`config.mk`:
```
export PLATFORM = ihp-sg13g2
export DESIGN_NAME = ids_pkt_gen
export DESIGN_NICKNAME = d
export VERILOG_FILES = /design/src/rtl/ids_pkt_gen.sv
export SDC_FILE = /design/constraint.sdc
export NUM_CORES = 1
export LEC_CHECK = 0
export ABC_AREA = 1
export CAP_MARGIN = 0
export CORE_MARGIN = 24
export CORE_UTILIZATION = 50
export DETAILED_ROUTE_END_ITERATION = 6
export DONT_BUFFER_PORTS = 1
export GPL_TIMING_DRIVEN = 0
export PLACE_DENSITY = 0.68
export SETUP_SLACK_MARGIN = 0.15
export SYNTH_ARGS = -nofsm -noshare
export SYNTH_HDL_FRONTEND = slang
export SYNTH_SLANG_ARGS = --single-unit
```
`constraint.sdc`:
```
create_clock -name clk -period 6.2 [get_ports clk]
set_input_delay 1.24 -clock clk [delete_from_list [all_inputs] [get_ports clk]]
set_output_delay 1.24 -clock clk [all_outputs]
set_load 0.02 [all_outputs]
```
`src/rtl/ids_pkt_gen.sv`:
```
// ids_pkt_gen: test-packet transmitter for the user data path.
//
// Each packet is one module-header word, three header words and P payload
// words. A 7-byte pattern can be placed in one chosen payload word. Between
// packets the block waits IFG_CYCLES idle cycles.
//
// Ports:
//   clk, reset          clock and synchronous active-high reset
//   out_data/out_ctrl   registered packet word and its ctrl byte
//   out_wr              registered word strobe
//   out_rdy             downstream can take a word this cycle
//   gen_start           pulse: latch cfg_* and start generating
//   gen_stop            pulse: finish the current packet, then go idle
//   clr_counters        pulse: zero pkts_sent and the sequence number
//   cfg_pkt_count       packets to send (0 = continuous)
//   cfg_payload_words   payload words per packet (0 behaves as 1)
//   cfg_insert_word     payload word index that carries the pattern
//   cfg_pattern         7-byte pattern
//   busy                generator is not idle
//   pkts_sent           completed packets, wrapping
//   gen_la_data         debug bus
//   gen_la_trigger      debug trigger
//
// Build option: define IDS_PKT_GEN_LA_EN to drive the debug bus; otherwise
// gen_la_data and gen_la_trigger are tied to zero.
module ids_pkt_gen #(
  parameter int DATA_WIDTH = 64,
  parameter int CTRL_WIDTH = DATA_WIDTH / 8,
  parameter int LEN_WIDTH  = 8,
  parameter int IFG_CYCLES = 4
) (
  input  logic                  clk,
  input  logic                  reset,
  output logic [DATA_WIDTH-1:0] out_data,
  output logic [CTRL_WIDTH-1:0] out_ctrl,
  output logic                  out_wr,
  input  logic                  out_rdy,
  input  logic                  gen_start,
  input  logic                  gen_stop,
  input  logic                  clr_counters,
  input  logic [15:0]           cfg_pkt_count,
  input  logic [LEN_WIDTH-1:0]  cfg_payload_words,
  input  logic [LEN_WIDTH-1:0]  cfg_insert_word,
  input  logic [55:0]           cfg_pattern,
  output logic                  busy,
  output logic [31:0]           pkts_sent,
  output logic [71:0]           gen_la_data,
  output logic                  gen_la_trigger
);

  typedef enum logic [2:0] {
    S_IDLE    = 3'd0,
    S_MODHDR  = 3'd1,
    S_HDR     = 3'd2,
    S_PAYLOAD = 3'd3,
    S_GAP     = 3'd4
  } state_t;

  localparam logic [LEN_WIDTH-1:0] LEN_ONE  = LEN_WIDTH'(1);
  localparam logic [15:0]          GAP_LAST = (IFG_CYCLES > 0) ? 16'(IFG_CYCLES - 1) : 16'd0;

  state_t                 r_state;
  state_t                 w_state_next;
  logic [1:0]             r_hdr_idx;
  logic [LEN_WIDTH-1:0]   r_pl_idx;
  logic [15:0]            r_gap_cnt;
  logic [15:0]            r_remaining;
  logic                   r_finite;
  logic                   r_stop_pending;
  logic [LEN_WIDTH-1:0]   r_pl_words;
  logic [LEN_WIDTH-1:0]   r_insert_word;
  logic [55:0]            r_pattern;
  logic [15:0]            r_seq_num;
  logic [15:0]            r_pkt_seq;
  logic [31:0]            r_pkts_sent;
  logic [DATA_WIDTH-1:0]  r_out_data;
  logic [CTRL_WIDTH-1:0]  r_out_ctrl;
  logic                   r_out_wr;

  logic                   w_sending;
  logic                   w_emit;
  logic                   w_pl_last;
  logic                   w_eop;
  logic                   w_stop_any;
  logic                   w_halt_gap;
  logic                   w_halt_eop;
  logic [15:0]            w_byte_len;
  logic [39:0]            w_pl_idx_ext;
  logic [LEN_WIDTH-1:0]   w_pl_words_eff;
  logic [63:0]            w_word_data;
  logic [7:0]             w_word_ctrl;
  logic [DATA_WIDTH-1:0]  w_out_data_next;
  logic [CTRL_WIDTH-1:0]  w_out_ctrl_next;

  assign w_sending      = (r_state == S_MODHDR) || (r_state == S_HDR) || (r_state == S_PAYLOAD);
  assign w_emit         = w_sending && out_rdy;
  assign w_pl_last      = (r_pl_idx == (r_pl_words - LEN_ONE));
  assign w_eop          = w_emit && (r_state == S_PAYLOAD) && w_pl_last;
  assign w_stop_any     = r_stop_pending || gen_stop;
  // Decision at the end of the gap: remaining was already decremented at EOP.
  assign w_halt_gap     = w_stop_any || (r_finite && (r_remaining == 16'd0));
  // Same decision taken at EOP when there is no gap; remaining is about to drop.
  assign w_halt_eop     = w_stop_any || (r_finite && (r_remaining <= 16'd1));
  assign w_byte_len     = (16'(r_pl_words) + 16'd3) << 3;
  assign w_pl_idx_ext   = 40'(r_pl_idx);
  assign w_pl_words_eff = (cfg_payload_words == '0) ? LEN_ONE : cfg_payload_words;

  // Word presented in the current state; it is registered only when emitted.
  always_comb begin
    w_word_data = 64'h0;
    w_word_ctrl = 8'h00;
    case (r_state)
      S_MODHDR: begin
        w_word_data = {48'h0, w_byte_len};
        w_word_ctrl = 8'hFF;
      end
      S_HDR: begin
        w_word_data = {16'hA5A5, r_pkt_seq, 29'h0, 1'b0, r_hdr_idx};
      end
      S_PAYLOAD: begin
        if (r_pl_idx == r_insert_word) w_word_data = {r_pattern, 8'h00};
        else                           w_word_data = {r_pkt_seq, 8'h5A, w_pl_idx_ext};
        w_word_ctrl = w_pl_last ? 8'h01 : 8'h00;
      end
      default: ;
    endcase
  end

  assign w_out_data_next = w_emit ? w_word_data : r_out_data;
  assign w_out_ctrl_next = w_emit ? w_word_ctrl : r_out_ctrl;

  always_comb begin
    w_state_next = r_state;
    case (r_state)
      S_IDLE:    if (gen_start) w_state_next = S_MODHDR;
      S_MODHDR:  if (out_rdy) w_state_next = S_HDR;
      S_HDR:     if (out_rdy && (r_hdr_idx == 2'd2)) w_state_next = S_PAYLOAD;
      S_PAYLOAD: begin
        if (w_eop) begin
          if (IFG_CYCLES == 0) w_state_next = w_halt_eop ? S_IDLE : S_MODHDR;
          else                 w_state_next = S_GAP;
        end
      end
      S_GAP:     if (r_gap_cnt == GAP_LAST) w_state_next = w_halt_gap ? S_IDLE : S_MODHDR;
      default:   w_state_next = S_IDLE;
    endcase
  end

  always_ff @(posedge clk) begin
    if (reset) r_state <= S_IDLE;
    else       r_state <= w_state_next;
  end

  always_ff @(posedge clk) begin
    if (reset) begin
      r_hdr_idx      <= '0;
      r_pl_idx       <= '0;
      r_gap_cnt      <= '0;
      r_remaining    <= '0;
      r_finite       <= 1'b0;
      r_stop_pending <= 1'b0;
      r_pl_words     <= LEN_ONE;
      r_insert_word  <= '0;
      r_pattern      <= '0;
      r_seq_num      <= '0;
      r_pkt_seq      <= '0;
      r_pkts_sent    <= '0;
      r_out_data     <= '0;
      r_out_ctrl     <= '0;
      r_out_wr       <= 1'b0;
    end else begin
      r_out_wr   <= w_emit;
      r_out_data <= w_out_data_next;
      r_out_ctrl <= w_out_ctrl_next;

      if ((r_state == S_IDLE) && gen_start) begin
        r_remaining   <= cfg_pkt_count;
        r_finite      <= (cfg_pkt_count != 16'd0);
        r_pl_words    <= w_pl_words_eff;
        r_insert_word <= cfg_insert_word;
        r_pattern     <= cfg_pattern;
      end else if (w_eop && (r_remaining != 16'd0)) begin
        r_remaining <= r_remaining - 16'd1;
      end

      if (w_emit && (r_state == S_MODHDR))    r_hdr_idx <= 2'd0;
      else if (w_emit && (r_state == S_HDR))  r_hdr_idx <= r_hdr_idx + 2'd1;

      if (w_emit && (r_state == S_HDR) && (r_hdr_idx == 2'd2)) r_pl_idx <= '0;
      else if (w_emit && (r_state == S_PAYLOAD))               r_pl_idx <= r_pl_idx + LEN_ONE;

      if (r_state == S_GAP) r_gap_cnt <= r_gap_cnt + 16'd1;
      else                  r_gap_cnt <= 16'd0;

      if (w_state_next == S_IDLE)               r_stop_pending <= 1'b0;
      else if (gen_stop && (r_state != S_IDLE)) r_stop_pending <= 1'b1;

      // Snapshot the sequence number for the whole packet before its headers
      // go out, so a clear mid-packet does not change the packet's own words.
      if (r_state == S_MODHDR) r_pkt_seq <= r_seq_num;

      // Clear takes priority over a coincident EOP increment.
      if (clr_counters) begin
        r_seq_num   <= '0;
        r_pkts_sent <= '0;
      end else if (w_eop) begin
        r_seq_num   <= r_seq_num + 16'd1;
        r_pkts_sent <= r_pkts_sent + 32'd1;
      end
    end
  end

  assign out_data  = r_out_data;
  assign out_ctrl  = r_out_ctrl;
  assign out_wr    = r_out_wr;
  assign busy      = (r_state != S_IDLE);
  assign pkts_sent = r_pkts_sent;

`ifdef IDS_PKT_GEN_LA_EN
  logic [71:0] r_la_data;
  logic        r_la_trig;

  // The field list is 74 bits; the 72-bit bus keeps the low 72, so the top
  // two ctrl bits are not visible (ctrl only ever uses 0xFF/0x01/0x00).
  always_ff @(posedge clk) begin
    if (reset) begin
      r_la_data <= '0;
      r_la_trig <= 1'b0;
    end else begin
      r_la_data <= {w_out_ctrl_next[5:0], w_out_data_next[63:32], r_state, 1'b0, r_hdr_idx,
                    8'(r_pl_idx), (r_state != S_IDLE), r_stop_pending, out_rdy, w_emit, 16'h0};
      r_la_trig <= w_emit;
    end
  end

  assign gen_la_data    = r_la_data;
  assign gen_la_trigger = r_la_trig;
`else
  assign gen_la_data    = 72'h0;
  assign gen_la_trigger = 1'b0;
`endif

endmodule

```
==> metrics, run 1 <==
status=complete, no violations; Post-Place Cells=1896; worst-case reg-to-reg path depth=23; DP Worst Slack=3010 ps; Bufs on Longest Clock Path=3; Die ar.=68200 µm²; top cells by count, synth=dfrbpq_1 (250), a21oi_1 (243), o21ai_1 (197), inv_1 (171), buf_1 (155); Netlist cell types=36; cell taking the most area after synthesis=dfrbpq_1; max-cap violations=0; Post-synth top flop=dfrbpq_1; Synth top area share=0.540; max incr delay on CP=350 ps; Die Height=261 µm; Reg clk slew, reported paths=20 ps; vias=10800; CTS resizes=0; final net count=2033; main combinational cell family by area after synthesis=compound AO/OA/AOI/OAI gates; CTS tree=done; worst relative slew slack=0.808; worst-path cell chain=inv_4 -> buf_1 -> nor4_1 -> nand3_1 -> nor2_2 -> nand2_1 -> inv_4 -> nand2_2 -> inv_4 -> nand2_1 -> inv_4 -> nand2_2 -> inv_4 -> nand2_1 -> inv_4 -> nand2_2 -> nor2b_2 -> and2_2 -> nor2_2 -> nor3_1; crit path capture type=flip-flop; Well-Tap Cells=0; Setup Buffers After CTS=0; Final ANT Viol Nets=0; Placement Cell Area=25600 µm²; worst path required time=6360 ps; worst hold path type=flip-flop to flip-flop; First-pass DRT Iterations=5; Worst EP arrival=3050 ps; vias in the first global route=10700; DRC Markers=0; Compound-Gate Fraction of Synth Area=0.178; worst vdd ir=2.34 mV; Syn Inst Count=1496; Synth area leaders=dfrbpq_1 (54%), a21oi_1 (9.7%), o21ai_1 (7.9%), buf_1 (5.0%), nand2_1 (4.4%); Mean Syn Cell Area=15.2 µm²; CTS buffer count=41; Worst Setup Start Kind=primary input; clock latency on the worst-skew pair=300 ps; CTS sink cnt=250; initial antenna violation count=0; Crit Path Class=primary input to flip-flop; max-slew violations=0; fin area=27300 µm²; CP max FO=8; pin count of the biggest net entering global routing=9; maximum clock frequency=346 MHz; Slew @ Worst Pin=481 ps; max-fanout violation count=0; Fin Clk Skew=10.1 ps; power per cell area=149 nW/µm²; Initial Utilization=0.513; post-synthesis xor/xnor area fraction=0.0205; htree depth=3; WHS Path Cells=1; Syn-to-layout area delta=20.3%; port bufs=0; Reg2Reg Setup Slack=3610 ps; Pleak=1180 nW; final worst setup slack=3310 ps; post-synthesis mux area share=0; Setup violations, final=0; period utilisation layout=0.466; first-pass GRT wire length=82000 µm; Syn. warnings=1; # rows=55; Top cell by count, worst path=inv_4; Yosys reg bits=250; CP max-delay cell=nand3_1; Simple-Gate Fraction of Synth Area=0.158; top-count cell post-synth=dfrbpq_1; setup_tns=0 ps; post-DP HPWL=45800 µm; RSZ-0062 raised after global routing=false; Final min period=2890 ps; fraction of layout cells with a size suffix above 1=0.0511; routed wire length per instance=28.8 µm; GRT Resource Usage Total=0.106; Final Hold Viols=0; post-route insts no fill=1938; Final Wtd Congestion=0.554; Seq/Total Area, Yosys=0.540; synthesized area=22700 µm²; Die Width=261 µm; final core occ=0.618; IO Count=273; Root Buffer=buf_8; core area=44200 µm²; Total Wirelength=55900 µm; first-iteration detailed-routing DRC count=704; vias per cell=5.57; number of antenna diodes=0; total gr overflow=0; CTS Hold Bufs=0
layer usage:
| metal | track usage | up-vias | routed length (µm) | share of wire |
|---|---|---|---|---|
| Metal4 | 0.00309 | 0 | 2120 | 0.038 |
| Metal1 | - | 5628 | - | - |
| Metal2 | 0.264 | 4908 | 29500 | 0.53 |
| Metal5 | 0 | - | 0 | 0 |
| Metal3 | 0.168 | 264 | 24300 | 0.43 |
cell type report:
type                            count  area, µm²
Clock buffer                       42       1710
Sequential cell                   250      12200
Timing Repair Buffer               79        573
Inverter                          181       1030
Multi-Input combinational cell    898       8080
Fill cell                        2354      16900
Buffer                            165       1320
Tie cell                          323       2340
placed cells by master (no fill, tap or decap), types with 16 or more instances in the layout:
| cell type | instances |
|---|---|
| nor3_1 | 67 |
| nand2_1 | 138 |
| xnor2_1 | 18 |
| o21ai_1 | 197 |
| tielo | 73 |
| nand3_1 | 36 |
| nand2_2 | 16 |
| buf_1 | 234 |
| buf_16 | 34 |
| tiehi | 250 |
| dfrbpq_1 | 250 |
| inv_1 | 171 |
| a21oi_1 | 243 |
| nor2_1 | 97 |
kinds of logic after synthesis:
family / count (synthesis)
flops: 250
other cells: 2
simple gates: 423
xor+xnor: 32
compound gates: 443
buf+inv: 346
state kept, by name, summed over array words and instances (netlist names):
| register | cells |
|---|---|
| r_gap_cnt | 16 |
| r_pkt_seq | 16 |
| out_ctrl | 2 |
| out_wr | 1 |
| out_data | 64 |
| r_stop_pending | 1 |
| r_hdr_idx | 2 |
| r_pl_words | 8 |
| r_pl_idx | 8 |
| r_insert_word | 8 |
| r_pattern | 56 |
| r_state | 3 |
| pkts_sent | 32 |
| r_remaining | 16 |
| r_seq_num | 16 |
| r_finite | 1 |
per-stage QoR:
stage,hold WS [ps],total power [mW]
floorplan,246,2.60
global placement,260,2.69
global route,278,4.19
detailed placement,258,2.72
finish,264,4.07
CTS,267,4.07
power breakdown:
group          internal (mW)  total, mW  switching, mW
clock network          0.879       1.36          0.477
registers               2.32       2.38         0.0674
logic                 0.0989      0.332          0.233
total                   3.29       4.07          0.777
final timing paths:
| path | startpoint | end |
|---|---|---|
| hold / removal | r_gap_cnt[0]$_SDFF_PP0_ | r_gap_cnt[0]$_SDFF_PP0_ |
| setup reg to reg | r_remaining[0]$_SDFFE_PP0P_ | r_remaining[7]$_SDFFE_PP0P_ |
| hold reg to reg | r_gap_cnt[0]$_SDFF_PP0_ | r_gap_cnt[0]$_SDFF_PP0_ |
| setup / recovery | out_rdy | pkts_sent[10]$_SDFFE_PP0P_ |
worst max-delay path, delay by kind of cell:
kind | cells | cell delay [ps]
simple gates | 13 | 1440
buf+inv | 7 | 370
(Power assumes the default switching activity.)
==> run 2, diff against run 1 <==
--- a/config.mk
+++ b/config.mk
@@ -12,7 +12,7 @@
 export DETAILED_ROUTE_END_ITERATION = 6
 export DONT_BUFFER_PORTS = 1
 export GPL_TIMING_DRIVEN = 0
-export PLACE_DENSITY = 0.68
+export PLACE_DENSITY = 0.71
 export SETUP_SLACK_MARGIN = 0.15
 export SYNTH_ARGS = -nofsm -noshare
 export SYNTH_HDL_FRONTEND = slang
==> constraint.sdc (replaced) <==
create_clock -name clk -period 2.6 [get_ports clk]
set_input_delay 0.52 -clock clk [delete_from_list [all_inputs] [get_ports clk]]
set_output_delay 0.52 -clock clk [all_outputs]
set_load 0.02 [all_outputs]
==> metrics, run 2 (synthesis results as in run 1) <==
fraction of layout cells with a size suffix above 1=0.0580 (+0.00690); post-route insts no fill=1966 (+1.4%); Syn-to-layout area delta=21.5%; number of antenna diodes=0 (unchanged); Initial Utilization=0.513 (unchanged); Total Wirelength=56800 µm (+1.6%); RSZ-0062 raised after global routing=true; Crit Path Class=flip-flop to flip-flop; pin count of the biggest net entering global routing=9 (unchanged); Reg clk slew, reported paths=30 ps (about the same); Well-Tap Cells=0 (unchanged); worst path required time=2760 ps (-3600 ps); Worst R2R Start=r_remaining[0]$_SDFFE_PP0P_; Fin Clk Skew=10.9 ps (+0.774 ps); Die ar.=68200 µm² (unchanged); clock latency on the worst-skew pair=300 ps (about the same); Slew @ Worst Pin=506 ps (+25.4 ps); CP max-delay cell=dfrbpq_2; worst hold path type=flip-flop to flip-flop; FILL cells=2333 (-0.89%); routed wire length per instance=28.9 µm (+0.14%); worst relative slew slack=0.798 (-0.0101); final core occ=0.624 (+0.00608); post-DP HPWL=46000 µm (+0.34%); most frequent cells in the layout=buf_1 (259), tiehi (250), dfrbpq_1 (248), a21oi_1 (243), o21ai_1 (197); final worst setup slack=215 ps (-3100 ps); Worst EP arrival=2550 ps (-500 ps); first-pass GRT wire length=82700 µm (+0.84%); period utilisation layout=0.917; IO Count=273 (unchanged); max reg flops=64 (unchanged); Buf/Inv on CP=9 (+2); Post-Place Cells=1896 (unchanged); core area=44200 µm² (unchanged); critical path launch point=r_remaining[0]$_SDFFE_PP0P_; Final Wtd Congestion=0.557 (+0.51%); vias=11100 (+2.6%); Root Buffer=buf_8; GRT Resource Usage Total=0.107 (+0.000390); max-fanout violation count=0 (unchanged); first-iteration detailed-routing DRC count=766 (+8.8%); status=complete, no violations; min-delay src=r_gap_cnt[0]$_SDFF_PP0_; CP max FO=5 (-3); max-slew violations=0 (unchanged); maximum clock frequency=419 MHz; DP Worst Slack=64.2 ps (-2950 ps); CTS sink cnt=250 (unchanged); setup_tns=0 ps (unchanged); total gr overflow=0 (unchanged); vias in the first global route=10900 (+1.6%); Final ANT Viol Nets=0 (unchanged); commonest non-fill, non-tap cell in the layout=buf_1; htree depth=3 (unchanged); Worst Setup Start Kind=flip-flop; port bufs=0 (unchanged); worst vdd ir=6.94 mV (+200%); Top delay family on crit path=simple AND/OR/NAND/NOR gates; Die Width=261 µm (unchanged); CTS buffer count=41 (unchanged); CTS Hold Bufs=0 (unchanged); CTS tree=done; Pleak=1160 nW (-1.1%); # rows=55 (unchanged); final net count=2061 (+1.4%); DRC Markers=0 (unchanged); Final min period=2390 ps; crit path capture type=flip-flop; First-pass DRT Iterations=5 (unchanged); Die Height=261 µm (unchanged); initial antenna violation count=0 (unchanged); Setup violations, final=0 (unchanged); power per cell area=352 nW/µm² (+140%); vias per cell=5.64 (+1.1%); Final Hold Viols=0 (unchanged); max-cap violations=0 (unchanged); max incr delay on CP=210 ps (-140 ps); total power draw=9.72 mW (+140%); Bufs on Longest Clock Path=3 (unchanged)
[run 2: cell types whose count changed in the layout (fill, tap and decap cells not counted), moves of 2 or more]
cell	delta
nand2_2	+3
nor2_2	+4
buf_4	+3
dfrbpq_1	-2
buf_1	+25
nand2_1	-3
dfrbpq_2	+2
nor2_1	-4
[run 2: timing repair]
action	CTS	global route
setup buffers	9	19
gates resized for setup	2	14
pin swaps	1	17
setup endpoints to repair	11	25
gates cloned	0	0
hold endpoints to repair	0	0
[run 2: stage by stage]
stage | hold slack, ps | area (µm²)
after global routing | 291 | 27600
after floorplan | 246 | 25000
final | 270 | 27600
after CTS | 278 | 27400
after detailed placement | 269 | 25600
after global placement | 263 | 25000
[run 2: path summary, 6_finish.rpt]
kind                                       end  slack (ps)  depth (start not counted)
setup / recovery  r_remaining[11]$_SDFFE_PP0P_         210                         27
hold / removal         r_gap_cnt[0]$_SDFF_PP0_         270                          1
setup reg to reg  r_remaining[11]$_SDFFE_PP0P_         210                         27
hold reg to reg        r_gap_cnt[0]$_SDFF_PP0_         270                          1
[run 2: report_power, final]
group	internal, mW	switching, mW
logic	0.250	0.560
clock network	2.10	1.12
registers	5.53	0.168
[run 2: area by class of cell]
cell class                      count  area [µm²]  share of cell area
Multi-Input combinational cell    898        8120               0.295
Tie cell                          323        2340              0.0850
Timing Repair Buffer              107         798              0.0289
Clock buffer                       42        1710              0.0620
Sequential cell                   250       12300               0.444
Inverter                          181        1030              0.0374
Buffer                            165        1320              0.0480
[run 2: routing by layer]
metal | track usage | wire, µm | share of wire
Metal3 | 0.171 | 24800 | 0.44
Metal4 | 0.00334 | 2610 | 0.046
Metal2 | 0.262 | 29200 | 0.51
Metal5 | 0 | 120 | 0.0021
